[config.mk]
export PLATFORM = ihp-sg13g2
export DESIGN_NAME = spi_frame_interceptor
export DESIGN_NICKNAME = d
export VERILOG_FILES = /design/src/rtl/spi_frame_interceptor_pkg.sv /design/src/rtl/spi_frame_interceptor_edge.sv /design/src/rtl/spi_frame_interceptor.sv
export SDC_FILE = /design/constraint.sdc
export NUM_CORES = 1
export LEC_CHECK = 0
export CAP_MARGIN = 10
export CORE_MARGIN = 30
export CORE_UTILIZATION = 50
export DETAILED_ROUTE_END_ITERATION = 7
export DONT_BUFFER_PORTS = 1
export PLACE_DENSITY = 0.68
export SLEW_MARGIN = 5
export SYNTH_ARGS = -nofsm -noshare
export SYNTH_HDL_FRONTEND = slang
export SYNTH_SLANG_ARGS = --single-unit
[constraint.sdc]
create_clock -name sys_clk -period 1.36 [get_ports sys_clk]
set_clock_uncertainty 0.15 [all_clocks]
set_input_delay 0.204 -clock sys_clk [delete_from_list [all_inputs] [get_ports sys_clk]]
set_output_delay 0.204 -clock sys_clk [all_outputs]
set_load 0.01 [all_outputs]
[src/rtl/spi_frame_interceptor_pkg.sv]
// Shared types and constants for the SPI frame interceptor.
// The optional hit counter is enabled with SPI_INTERCEPT_COUNT_EN (see spi_frame_interceptor.sv).
package spi_frame_interceptor_pkg;

    localparam int SPI_BYTE_W = 8;

    localparam logic [SPI_BYTE_W-1:0] TRIGGER_CMD_DEF  = 8'h03;
    localparam logic [SPI_BYTE_W-1:0] REPLACE_BYTE_DEF = 8'hAA;

    typedef enum logic [2:0] {
        WAIT_IDLE = 3'd0,
        IDLE      = 3'd1,
        CMD       = 3'd2,
        PASS      = 3'd3,
        INJECT    = 3'd4
    } state_e;

endpackage

[src/rtl/spi_frame_interceptor_edge.sv]
// spi_edge_detect: registers a 1-bit signal and flags rising/falling edges
// in the cycle where the live value differs from the registered one.
module spi_edge_detect #(
    parameter logic RESET_VAL = 1'b0
) (
    input  logic clk_i,
    input  logic rst_i,
    input  logic sig_i,
    output logic prev_o,
    output logic rise_o,
    output logic fall_o
);

    logic prev_q;

    always_ff @(posedge clk_i or posedge rst_i) begin
        if (rst_i) begin
            prev_q <= RESET_VAL;
        end else begin
            prev_q <= sig_i;
        end
    end

    assign prev_o = prev_q;
    assign rise_o = sig_i & ~prev_q;
    assign fall_o = ~sig_i & prev_q;

endmodule

[src/rtl/spi_frame_interceptor.sv]
// Frame-aware SPI mode-0 interceptor: one-cycle registered passthrough, with MISO
// replaced by REPLACE_BYTE after a TRIGGER_CMD command. Macro SPI_INTERCEPT_COUNT_EN adds hit_count.
module spi_frame_interceptor
    import spi_frame_interceptor_pkg::*;
#(
    parameter logic [SPI_BYTE_W-1:0] TRIGGER_CMD  = TRIGGER_CMD_DEF,
    parameter logic [SPI_BYTE_W-1:0] REPLACE_BYTE = REPLACE_BYTE_DEF
) (
    input  logic       sys_clk,
    input  logic       rst,
    input  logic       en,
    input  logic       miso_in,
    input  logic       mosi_in,
    input  logic       sclk_in,
    input  logic       ss_in,
    output logic       miso_out,
    output logic       mosi_out,
    output logic       sclk_out,
    output logic       ss_out,
    output logic       active,
`ifdef SPI_INTERCEPT_COUNT_EN
    output logic [7:0] hit_count,
`endif
    output logic [2:0] state_o
);

    logic sclk_prev, sclk_rise, sclk_fall;
    logic ss_prev, ss_rise, ss_fall;

    state_e                  state_q, state_d;
    logic                    en_frame_q, en_frame_d;
    logic [2:0]              cnt_q, cnt_d;
    logic [SPI_BYTE_W-1:0]   cmd_q, cmd_d;
    logic                    cmd_done_q, cmd_done_d;
    logic [SPI_BYTE_W-1:0]   rep_q, rep_d;
    logic                    bit_q, bit_d;
    logic                    miso_q, miso_d;
    logic                    mosi_q;

    // The edge detectors' history registers double as the SCLK/SS passthrough stage.
    spi_edge_detect #(.RESET_VAL(1'b0)) u_sclk_edge (
        .clk_i  (sys_clk),
        .rst_i  (rst),
        .sig_i  (sclk_in),
        .prev_o (sclk_prev),
        .rise_o (sclk_rise),
        .fall_o (sclk_fall)
    );

    spi_edge_detect #(.RESET_VAL(1'b1)) u_ss_edge (
        .clk_i  (sys_clk),
        .rst_i  (rst),
        .sig_i  (ss_in),
        .prev_o (ss_prev),
        .rise_o (ss_rise),
        .fall_o (ss_fall)
    );

    always_comb begin
        state_d    = state_q;
        en_frame_d = en_frame_q;
        cnt_d      = cnt_q;
        cmd_d      = cmd_q;
        cmd_done_d = 1'b0;
        rep_d      = rep_q;
        // Outside INJECT the bit register follows MISO so entry never shows a stale bit.
        bit_d      = (state_q == INJECT) ? bit_q : miso_in;

        case (state_q)
            WAIT_IDLE: begin
                if (ss_in) begin
                    state_d = IDLE;
                end
            end
            IDLE: begin
                if (ss_fall) begin
                    state_d    = CMD;
                    en_frame_d = en;
                    cnt_d      = 3'd0;
                    cmd_d      = '0;
                    // A coincident SCLK rise is the first command bit.
                    if (sclk_rise) begin
                        cmd_d = {{(SPI_BYTE_W-1){1'b0}}, mosi_in};
                        cnt_d = 3'd1;
                    end
                end
            end
            CMD: begin
                if (ss_rise) begin
                    state_d = IDLE;
                end else if (cmd_done_q) begin
                    if (cmd_q == TRIGGER_CMD && en_frame_q) begin
                        state_d = INJECT;
                        rep_d   = REPLACE_BYTE;
                        cnt_d   = 3'd0;
                    end else begin
                        state_d = PASS;
                    end
                end else if (sclk_rise) begin
                    cmd_d = {cmd_q[SPI_BYTE_W-2:0], mosi_in};
                    cnt_d = cnt_q + 3'd1;
                    if (cnt_q == 3'd7) begin
                        cmd_done_d = 1'b1;
                    end
                end
            end
            PASS: begin
                if (ss_rise) begin
                    state_d = IDLE;
                end
            end
            INJECT: begin
                if (ss_rise) begin
                    state_d = IDLE;
                end else if (sclk_fall) begin
                    bit_d = rep_q[SPI_BYTE_W-1];
                    cnt_d = cnt_q + 3'd1;
                    rep_d = (cnt_q == 3'd7) ? REPLACE_BYTE
                                            : {rep_q[SPI_BYTE_W-2:0], 1'b0};
                end
            end
            default: begin
                state_d = WAIT_IDLE;
            end
        endcase

        miso_d = (state_q == INJECT) ? bit_q : miso_in;
    end

    always_ff @(posedge sys_clk or posedge rst) begin
        if (rst) begin
            state_q    <= WAIT_IDLE;
            en_frame_q <= 1'b0;
            cnt_q      <= 3'd0;
            cmd_q      <= '0;
            cmd_done_q <= 1'b0;
            rep_q      <= '0;
            bit_q      <= 1'b0;
            miso_q     <= 1'b0;
            mosi_q     <= 1'b0;
        end else begin
            state_q    <= state_d;
            en_frame_q <= en_frame_d;
            cnt_q      <= cnt_d;
            cmd_q      <= cmd_d;
            cmd_done_q <= cmd_done_d;
            rep_q      <= rep_d;
            bit_q      <= bit_d;
            miso_q     <= miso_d;
            mosi_q     <= mosi_in;
        end
    end

`ifdef SPI_INTERCEPT_COUNT_EN
    logic [7:0] hit_q, hit_d;

    always_comb begin
        hit_d = hit_q;
        if (state_q == CMD && state_d == INJECT && hit_q != 8'hFF) begin
            hit_d = hit_q + 8'd1;
        end
    end

    always_ff @(posedge sys_clk or posedge rst) begin
        if (rst) begin
            hit_q <= 8'd0;
        end else begin
            hit_q <= hit_d;
        end
    end

    assign hit_count = hit_q;
`endif

    assign miso_out = miso_q;
    assign mosi_out = mosi_q;
    assign sclk_out = sclk_prev;
    assign ss_out   = ss_prev;
    assign active   = (state_q == INJECT);
    assign state_o  = state_q;

endmodule
==> impl_metrics.toml, run 1 <==
[worst_setup_path]
critPathLaunch = "u_ss_edge.prev_o"
startpoint_type = "flop"
r2r_start = "u_ss_edge.prev_o"
cp-end-kind = "flop"
r2r_end = "cnt_q[0]"
crit_arrival_ps = 1230
worstSetupEndpoint = "cnt_q[0]"
r2r_slack_ps = 60
cp_max_fo = 4
path_class = "reg -> reg"
cp.required_ps = 1290
ff2ff_path_depth = 5

[clock_network]
postCtsSetupBuffers = 0
htree_levels = 2
root_buffer = "buf_4"
clk_latency_ps = 190
clk_pin_slew_ps = 50
numClockSinks = 28
cts_buffer_depth = 2
cts_tree = "done"
cts_buffers = 5

[die]
core.rowCount = 19
fp.dieW_um = 133.3
core_sq_um = 5240
die-area_sq_um = 17780
tapCellCount = 0
io_pins = 15
die_h_um = 133.3
start_util_pct = 51.32

[global_routing]
grt_use_total_pct = 3.619
grt_max_degree = 9
grt_pass1_wl_um = 7228
antenna_found_initial = 0
gr-total-overflow = 0
grt_pass1_vias = 1160

[final_layout]
layout_commonest_cell = "dfrbpq_1"
drive_gt1_share_pct = 10.17
n_antenna_cell = 0
final_util_pct = 55.68
nNetsFinal = 186
mostFrequentLayoutCells = "dfrbpq_1, inv_1, o21ai_1"
areaGrowthSynthToFinish_pct = 8.502

[sta]
worst_slew_pin_slew_ps = 243.4
holdWs_ps = 49.26
period_minus_slack_ps = 1297
setup_violations = 0
tns_ps = 0
timing.final.crit_share_pct = 95.38
fmaxAchievable_mhz = 770.9
hold_viol = 0
rsz0062_at_grt = "no"
slew_headroom_pct = 90.29
drv_fanout = 0
slew_violations = 0

[route]
via_count = 1171
wl_per_cell_um = 25.67
vias_per_cell = 6.616
wl_metal2_um = 2346
ant_nets = 0
firstDrtPassIters = 4
finalWirelength_um = 4543
wl_metal4_um = 132
wl_metal3_um = 2064
drtIter0Drc = 83
drc_errors = 0

[synthesis]
synthCells = 154
yosys-top-cells-area = "dfrbpq_1, mux2_1, o21ai_1"
ys_seq_elements = 28
synthesis.nets = 161
synth_top_area_cell = "dfrbpq_1"
avgSynthCellArea_sq_um = 17.46
synth_cell_types = 27
yosys_warnings = 1
synth_seq_area_share_pct = 51.02
syn-cell-area_sq_um = 2689
synth_top_area_share_pct = 51.02

[pwr]
vdd_drop_max_mv = 4.931
design_power_total_mw = 2.137
p_leak_nw = 157.1
p_per_area_nw_per_um2 = 732.5

[place]
dp_hpwl_um = 3530
io_buffers = 0
place.gp.congestion = 0.5017

[run]
drv_cap = 0

[run_status]
status = "finished clean"

[min_path]
min_path_type = "in -> reg"
[power breakdown]
group / internal [mW] / total, mW / switching (mW)
Clock: 0.136 / 0.293 / 0.157
Sequential: 1.24 / 1.31 / 0.0773
Combinational: 0.230 / 0.530 / 0.300
[critical path, cell delays in order, from the launching register on]
cell and delay (ps):
dfrbpq_1 210, a21oi_1 150, and2_1 110, a221oi_1 230
a21o_1 170, mux2_1 170
[synth_stat cells]
| master | count |
|---|---|
| dfrbpq_1 | 28 |
| inv_1 | 16 |
| o21ai_1 | 15 |
| mux2_1 | 13 |
| and2_1 | 12 |
| a21oi_1 | 9 |
| nand2_1 | 9 |
| nand2b_1 | 7 |
| nor2_1 | 5 |
| nor3_1 | 5 |
| a21o_1 | 4 |
| a22oi_1 | 4 |
| a221oi_1 | 3 |
| nand4_1 | 3 |
| nor2_2 | 3 |
| buf_1 | 2 |
| buf_8 | 2 |
| nand2b_2 | 2 |
| nand3_1 | 2 |
| nor2b_1 | 2 |
| nor4_2 | 2 |
| buf_4 | 1 |
| mux2_2 | 1 |
| nand3b_1 | 1 |
| nor3_2 | 1 |
| nor4_1 | 1 |
| or2_1 | 1 |
[what timing repair did]
item,in CTS,in global routing
hold buffers,5,1
resized for setup,0,2
setup endpoints to repair,0,2
hold endpoints to repair,6,1
[state kept, by name, summed over array words and instances, names as in the netlist]
register and cells:
bit_q 1, cmd_done_q 1, cmd_q 8, cnt_q 3
en_frame_q 1, miso_out 1, mosi_out 1, rep_q 7
state_o 3, u_sclk_edge.prev_o 1, u_ss_edge.prev_o 1
[layer usage]
layer	vias to the layer above	track usage [%]	share of wire, %
Metal2	544	8.869	52
Metal4	0	0	2.9
Metal3	26	5.913	45
Metal1	601	-	-
Metal5	-	0	0
[stage by stage]
step | instance area [sq um] | instances | setup WS, ps
2_1_floorplan | 2689 | 154 | 156.8
3_3_place_gp | 2732 | 165 | 75.68
3_5_place_dp | 2740 | 166 | 61.83
4_1_cts | 2894 | 176 | 44.02
5_1_grt | 2918 | 177 | 3.814
6_report | 2918 | 177 | 62.83
[layout make-up]
type	count	area, sq um
clock buffer	5	72.58
fill	300	2322
inverter	16	87.09
multi-input combinational	105	1159
sequential	28	1372
timing repair buffer	23	226.8
[worst min path at each step]
stage | from | to | slack (ps) | cells after the start
after floorplan | mosi_in | mosi_out | 90 | 0
after global placement | sclk_in | u_sclk_edge.prev_o | 90 | 0
after detailed placement | mosi_in | mosi_out | 90 | 0
after CTS | sclk_in | cmd_done_q | 40 | 2
after global routing | mosi_in | cmd_q[0] | 40 | 3
final | mosi_in | cmd_q[0] | 50 | 3
[cells by family after synthesis]
family                 count (synthesis)  share of synthesized area, %
and+or+nand+nor                       56                         20.18
DFF                                   28                         51.02
AOI/OAI and AO/OA                     35                         13.22
muxes                                 14                         9.515
buffers and inverters                 21                         6.073
(Power assumes the default switching activity.)
==> inputs of run 2 (changes only) <==
--- a/config.mk
+++ b/config.mk
@@ -6,5 +6,4 @@
 export NUM_CORES = 1
 export LEC_CHECK = 0
-export CAP_MARGIN = 10
 export CORE_MARGIN = 30
 export CORE_UTILIZATION = 50
@@ -15,3 +14,4 @@
 export SYNTH_ARGS = -nofsm -noshare
 export SYNTH_HDL_FRONTEND = slang
+export SYNTH_HIERARCHICAL = 1
 export SYNTH_SLANG_ARGS = --single-unit
--- a/constraint.sdc
+++ b/constraint.sdc
@@ -3,3 +3,3 @@
 set_input_delay 0.204 -clock sys_clk [delete_from_list [all_inputs] [get_ports sys_clk]]
 set_output_delay 0.204 -clock sys_clk [all_outputs]
-set_load 0.01 [all_outputs]
+set_load 0.1 [all_outputs]
==> run 2 against run 1 <==
  * Synthesized cell count decreased by 2.6%
  * Final area grew 0.31%
  * Critical path depth increased by 2
  * Utilization up 1.3 points
  * Die area fell by 1.9%
  * Combinational power shrank 11%
  * Sequential cell count unchanged
  * Synthesized area decreased by 3.4%
  * Largest power group unchanged
==> impl_metrics.toml, run 2 <==
[run_status]
status = "finished clean"

[clock_network]
root_buffer = "buf_4"
cts_buffers = 5
clk_pin_slew_ps = 50
numClockSinks = 28
cts_buffer_depth = 2
cts_tree = "done"
clk_latency_ps = 200
htree_levels = 2

[route]
drtIter0Drc = 99
wl_metal4_um = 105
wl_metal3_um = 1767
firstDrtPassIters = 4
drc_errors = 0
via_count = 1125
vias_per_cell = 6.114
wl_metal2_um = 2498
wl_per_cell_um = 23.76
ant_nets = 0
finalWirelength_um = 4371

[pwr]
p_int_mw = 1.577
p_switching_uw = 543.9
power_frac_comb_pct = 22.3
p_per_area_nw_per_um2 = 724.7
pwr-share-seq_pct = 61.7
vdd_drop_max_mv = 5.341
p_clk_share_pct = 16.0
switching_share_pct = 25.65
p_leak_nw = 150.9

[final_layout]
fill_cells = 287
biggestRegsByFlops = "cmd_q x8, rep_q x7"
largest_reg_flops = 8
nNetsFinal = 190
multi_input_area_sq_um = 1072
regMostFlops = "cmd_q"
final-seq-area_sq_um = 1379
fin_cells = 184
n_antenna_cell = 0
mostFrequentLayoutCells = "dfrbpq_1, buf_1, inv_1"
layout_commonest_cell = "dfrbpq_1"
areaGrowthSynthToFinish_pct = 12.72
drive_gt1_share_pct = 12.50
design_area_sq_um = 2927

[sta]
hold_viol = 0
setup_violations = 0
slew_headroom_pct = 83.05
fmaxAchievable_mhz = 769.6
slew_violations = 0
setup_ws_ps = 60.61
drv_fanout = 0
period_minus_slack_ps = 1299
worst_slew_pin_slew_ps = 425.1
holdWs_ps = 47.72
timing.final.crit_share_pct = 95.54

[synthesis]
yosys_warnings = 5
synthesis.nets = 157
synth_cell_types = 28
yosys-top-cells-area = "dfrbpq_1, mux2_1, o21ai_1"
syn-cell-area_sq_um = 2596
synth_seq_area_share_pct = 52.83
synth_top_area_share_pct = 52.83
synth_most_common_cell = "dfrbpq_1"
synthCells = 150
avgSynthCellArea_sq_um = 17.31
ys_seq_elements = 28
synth_top_area_cell = "dfrbpq_1"
synthFlopType = "dfrbpq_1"
synth_common_cells = "dfrbpq_1, inv_1, nor2_1, o21ai_1, nand3_1"

[die]
die_h_um = 132.1
die-area_sq_um = 17440
core_sq_um = 5137
start_util_pct = 50.55
core.rowCount = 19
tapCellCount = 0
io_pins = 15
fp.dieW_um = 132.1

[worst_setup_path]
cp.required_ps = 1280
r2r_start = "u_ss_edge/prev_o"
crit_arrival_ps = 1220
ff2ff_path_depth = 7
r2r_slack_ps = 60
r2r_end = "cnt_q[1]"
startpoint_type = "flop"
critPathLaunch = "u_ss_edge/prev_o"
cp-end-kind = "flop"
path_class = "reg -> reg"
cp_max_fo = 5

[run]
drv_cap = 0

[min_path]
holdPathStages = 2
min_path_type = "in -> reg"
min_from = "ss_in"
whs_endpoint = "state_o[0]"

[place]
dp_hpwl_um = 3222
dpl_worst_slack_ps = 50.06
placed_area_sq_um = 2700
place.gp.congestion = 0.4885
io_buffers = 0
place_inst = 167

[global_routing]
gr-total-overflow = 0
antenna_found_initial = 0
grt_use_total_pct = 3.522
grt_pass1_wl_um = 6976
grt_max_degree = 9
grt_pass1_vias = 1142
run 2: layout make-up:
type	count	area share, %
sequential	28	47.12
inverter	17	3.162
multi-input combinational	101	36.64
clock buffer	8	3.224
timing repair buffer	30	9.857
run 2: repair_timing:
item                                    4_1_cts  5_1_grt
endpoints found under the setup margin        0        1
setup buffers                                 0        3
resized for setup                             0        1
hold endpoints to repair                      9        0
hold buffers                                  6        0
run 2: logic make-up (layout without fill, tap and decap cells):
kind of cell | Yosys count | count (layout) | share of synthesized area [%]
compound gates | 28 | 28 | 10.97
mux | 10 | 10 | 6.988
buf+inv | 21 | 55 | 6.359
simple gates | 63 | 63 | 22.85
flops | 28 | 28 | 52.83
run 2: how the worst max path moves through the flow:
stage,endpoint,cells past startpoint
after floorplan,cnt_q[2],6
after global placement,cnt_q[2],6
after detailed placement,cnt_q[2],6
after CTS,cnt_q[2],6
after global routing,cnt_q[1],7
final,cnt_q[1],7
run 2: power groups by stage:
stage	combinational [mW]	clock [mW]	sequential (mW)
3_5_place_dp	0.440	0	1.33
3_3_place_gp	0.429	0	1.32
4_1_cts	0.454	0.346	1.31
6_report	0.473	0.338	1.31
5_1_grt	0.512	0.377	1.32
2_1_floorplan	0.314	0	1.40
run 2: routing by layer:
layer,global-route usage (%),vias to the layer above,share of wire [%]
Metal5,0,-,0
Metal4,0.02616,0,2.4
Metal3,5.328,24,40
Metal2,9.184,503,57
Metal1,-,598,-
run 2: worst max-delay path, cell delays in order (launching register included):
cell and delay (ps):
dfrbpq_1 200, and2_1 160, or2_1 130, o21ai_1 70
a22oi_1 200, buf_1 130, nor3_1 50, o21ai_1 90
run 2: stage by stage:
stage	TNS [ps]	util, %	power [mW]
4_1_cts	0	56.31	2.110
6_report	0	56.98	2.121
3_5_place_dp	0	52.56	1.766
5_1_grt	-8.480	56.98	2.209
2_1_floorplan	-3327	-	1.718
3_3_place_gp	0	52.56	1.752
==> inputs of run 3 (changes only) <==
- MAX_ROUTING_LAYER: default -> Metal4
==> run 3 against run 2 <==
  * Hold slack improved by 1.3 ps
  * Final area fell by 0.31%
  * Sequential power barely moved
  * Critical path type unchanged
  * Largest power group unchanged
==> impl_metrics.toml, run 3 (synthesized netlist as in run 2, its figures left out) <==
[route]
drtIter0Drc = 90
wl_per_cell_um = 23.85
ant_nets = 0
vias_per_cell = 6.180
drc_errors = 0
finalWirelength_um = 4365
firstDrtPassIters = 4
via_count = 1131

[pwr]
p_clk_share_pct = 16.0
p_switching_uw = 540.2
p_leak_nw = 151.2
p_int_mw = 1.572
power_frac_comb_pct = 22.0
switching_share_pct = 25.58
design_power_total_mw = 2.112
vdd_drop_max_mv = 5.305
pwr-share-seq_pct = 62.0
p_per_area_nw_per_um2 = 723.9

[worst_setup_path]
r2r_start = "u_ss_edge/prev_o"
cp-end-kind = "flop"
crit_family = "simple AND/OR/NAND/NOR gates"
critPathSlowestCell = "dfrbpq_1"
crit_buf_inv = 0
cp_max_fo = 5
crit_arrival_ps = 1210
cp.required_ps = 1300
r2r_end = "cnt_q[2]"
slowest_delay_ps = 190
worstPathCellList = "and2_1, or2_1, o21ai_1, a22oi_1, or3_1, a21o_1"
r2r_slack_ps = 90
ff2ff_path_depth = 6
path_class = "reg -> reg"
startpoint_type = "flop"

[place]
dp_hpwl_um = 3222
place.gp.congestion = 0.6011
io_buffers = 0
placed_area_sq_um = 2700

[final_layout]
areaGrowthSynthToFinish_pct = 12.37
mostFrequentLayoutCells = "dfrbpq_1, buf_1, inv_1"
n_antenna_cell = 0
nNetsFinal = 189
regMostFlops = "cmd_q"
drive_gt1_share_pct = 12.02
biggestRegsByFlops = "cmd_q x8, rep_q x7"
layout_commonest_cell = "dfrbpq_1"
largest_reg_flops = 8
design_area_sq_um = 2918

[sta]
timing.final.crit_share_pct = 93.10
rsz0062_at_grt = "no"
holdWs_ps = 49.00
drv_fanout = 0
setup_violations = 0
slew_violations = 0
slew_headroom_pct = 83.05
hold_viol = 0
period_minus_slack_ps = 1266
fmaxAchievable_mhz = 789.8
worst_slew_pin_slew_ps = 425.1

[min_path]
holdPathStages = 2
min_path_type = "in -> reg"
whs_endpoint = "state_o[0]"
min_from = "ss_in"

[global_routing]
gr-total-overflow = 0
antenna_found_initial = 0
grt_use_total_pct = 4.897
grt_pass1_wl_um = 7020
grt_max_degree = 9
grt_pass1_vias = 1154

[die]
core.rowCount = 19
tapCellCount = 0
io_pins = 15
fp.dieW_um = 132.1
core_sq_um = 5137
die-area_sq_um = 17440
die_h_um = 132.1
start_util_pct = 50.55

[clock_network]
root_buffer = "buf_4"
cts_buffers = 5
numClockSinks = 28
cts_tree = "done"
htree_levels = 2
clk_latency_ps = 200
clk_pin_slew_ps = 50
cts_buffer_depth = 2

[run]
drv_cap = 0

[run_status]
status = "finished clean"
## run 3: cell types whose count changed in the layout (fill, tap and decap cells not counted), sizes merged
cell  delta
buf      -1
## run 3: power by group through the flow
stage,Sequential [mW],Combinational (mW),Clock (mW)
after detailed placement,1.33,0.440,0
after CTS,1.31,0.454,0.346
after global placement,1.32,0.429,0
final,1.31,0.465,0.338
after global routing,1.32,0.505,0.377
after floorplan,1.40,0.314,0
## run 3: layout make-up
cell class                 instances  area (sq um)
fill                             289          2219
sequential                        28          1379
multi-input combinational        101          1072
timing repair buffer              29         279.4
clock buffer                       8         94.35
inverter                          17         92.53
## run 3: what timing repair did
action,4_1_cts,5_1_grt
resized for setup,0,1
setup endpoints to repair,0,1
hold buffers,6,0
setup buffers,0,2
endpoints found under the hold margin,9,0
## run 3: worst max-delay path by stage
stage                                   from       end  slack (ps)  depth (start not counted)
after floorplan                   state_o[1]  cnt_q[2]        -410                          6
after global placement                 ss_in  cnt_q[2]         140                          6
after detailed placement               ss_in  cnt_q[2]          50                          6
after CTS                   u_ss_edge/prev_o  cnt_q[2]          60                          6
after global routing      u_sclk_edge/prev_o  cnt_q[2]          10                          5
final                       u_ss_edge/prev_o  cnt_q[2]          90                          6
## run 3: layer usage
| layer | track usage [%] | vias up | routed length [um] |
|---|---|---|---|
| Metal3 | 5.308 | 20 | 1757 |
| Metal2 | 9.236 | 515 | 2496 |
| Metal4 | 0.02616 | 0 | 110 |
| Metal1 | - | 596 | - |
| Metal5 | - | - | 0 |
## run 3: worst reg2reg max path, stage delays in order, from the launching register on
cell	delay [ps]
dfrbpq_1	190
and2_1	120
or2_1	150
o21ai_1	100
a22oi_1	170
or3_1	180
a21o_1	100
## run 3: stage by stage
stage	utilization, %	setup TNS (ps)	cells	setup WS (ps)
after detailed placement	52.56	0	167	50.06
after global routing	56.80	0	183	12.76
after CTS	56.31	0	181	57.92
after global placement	52.56	0	167	136.8
after floorplan	-	-3327	150	-406.7
final	56.80	0	183	93.88
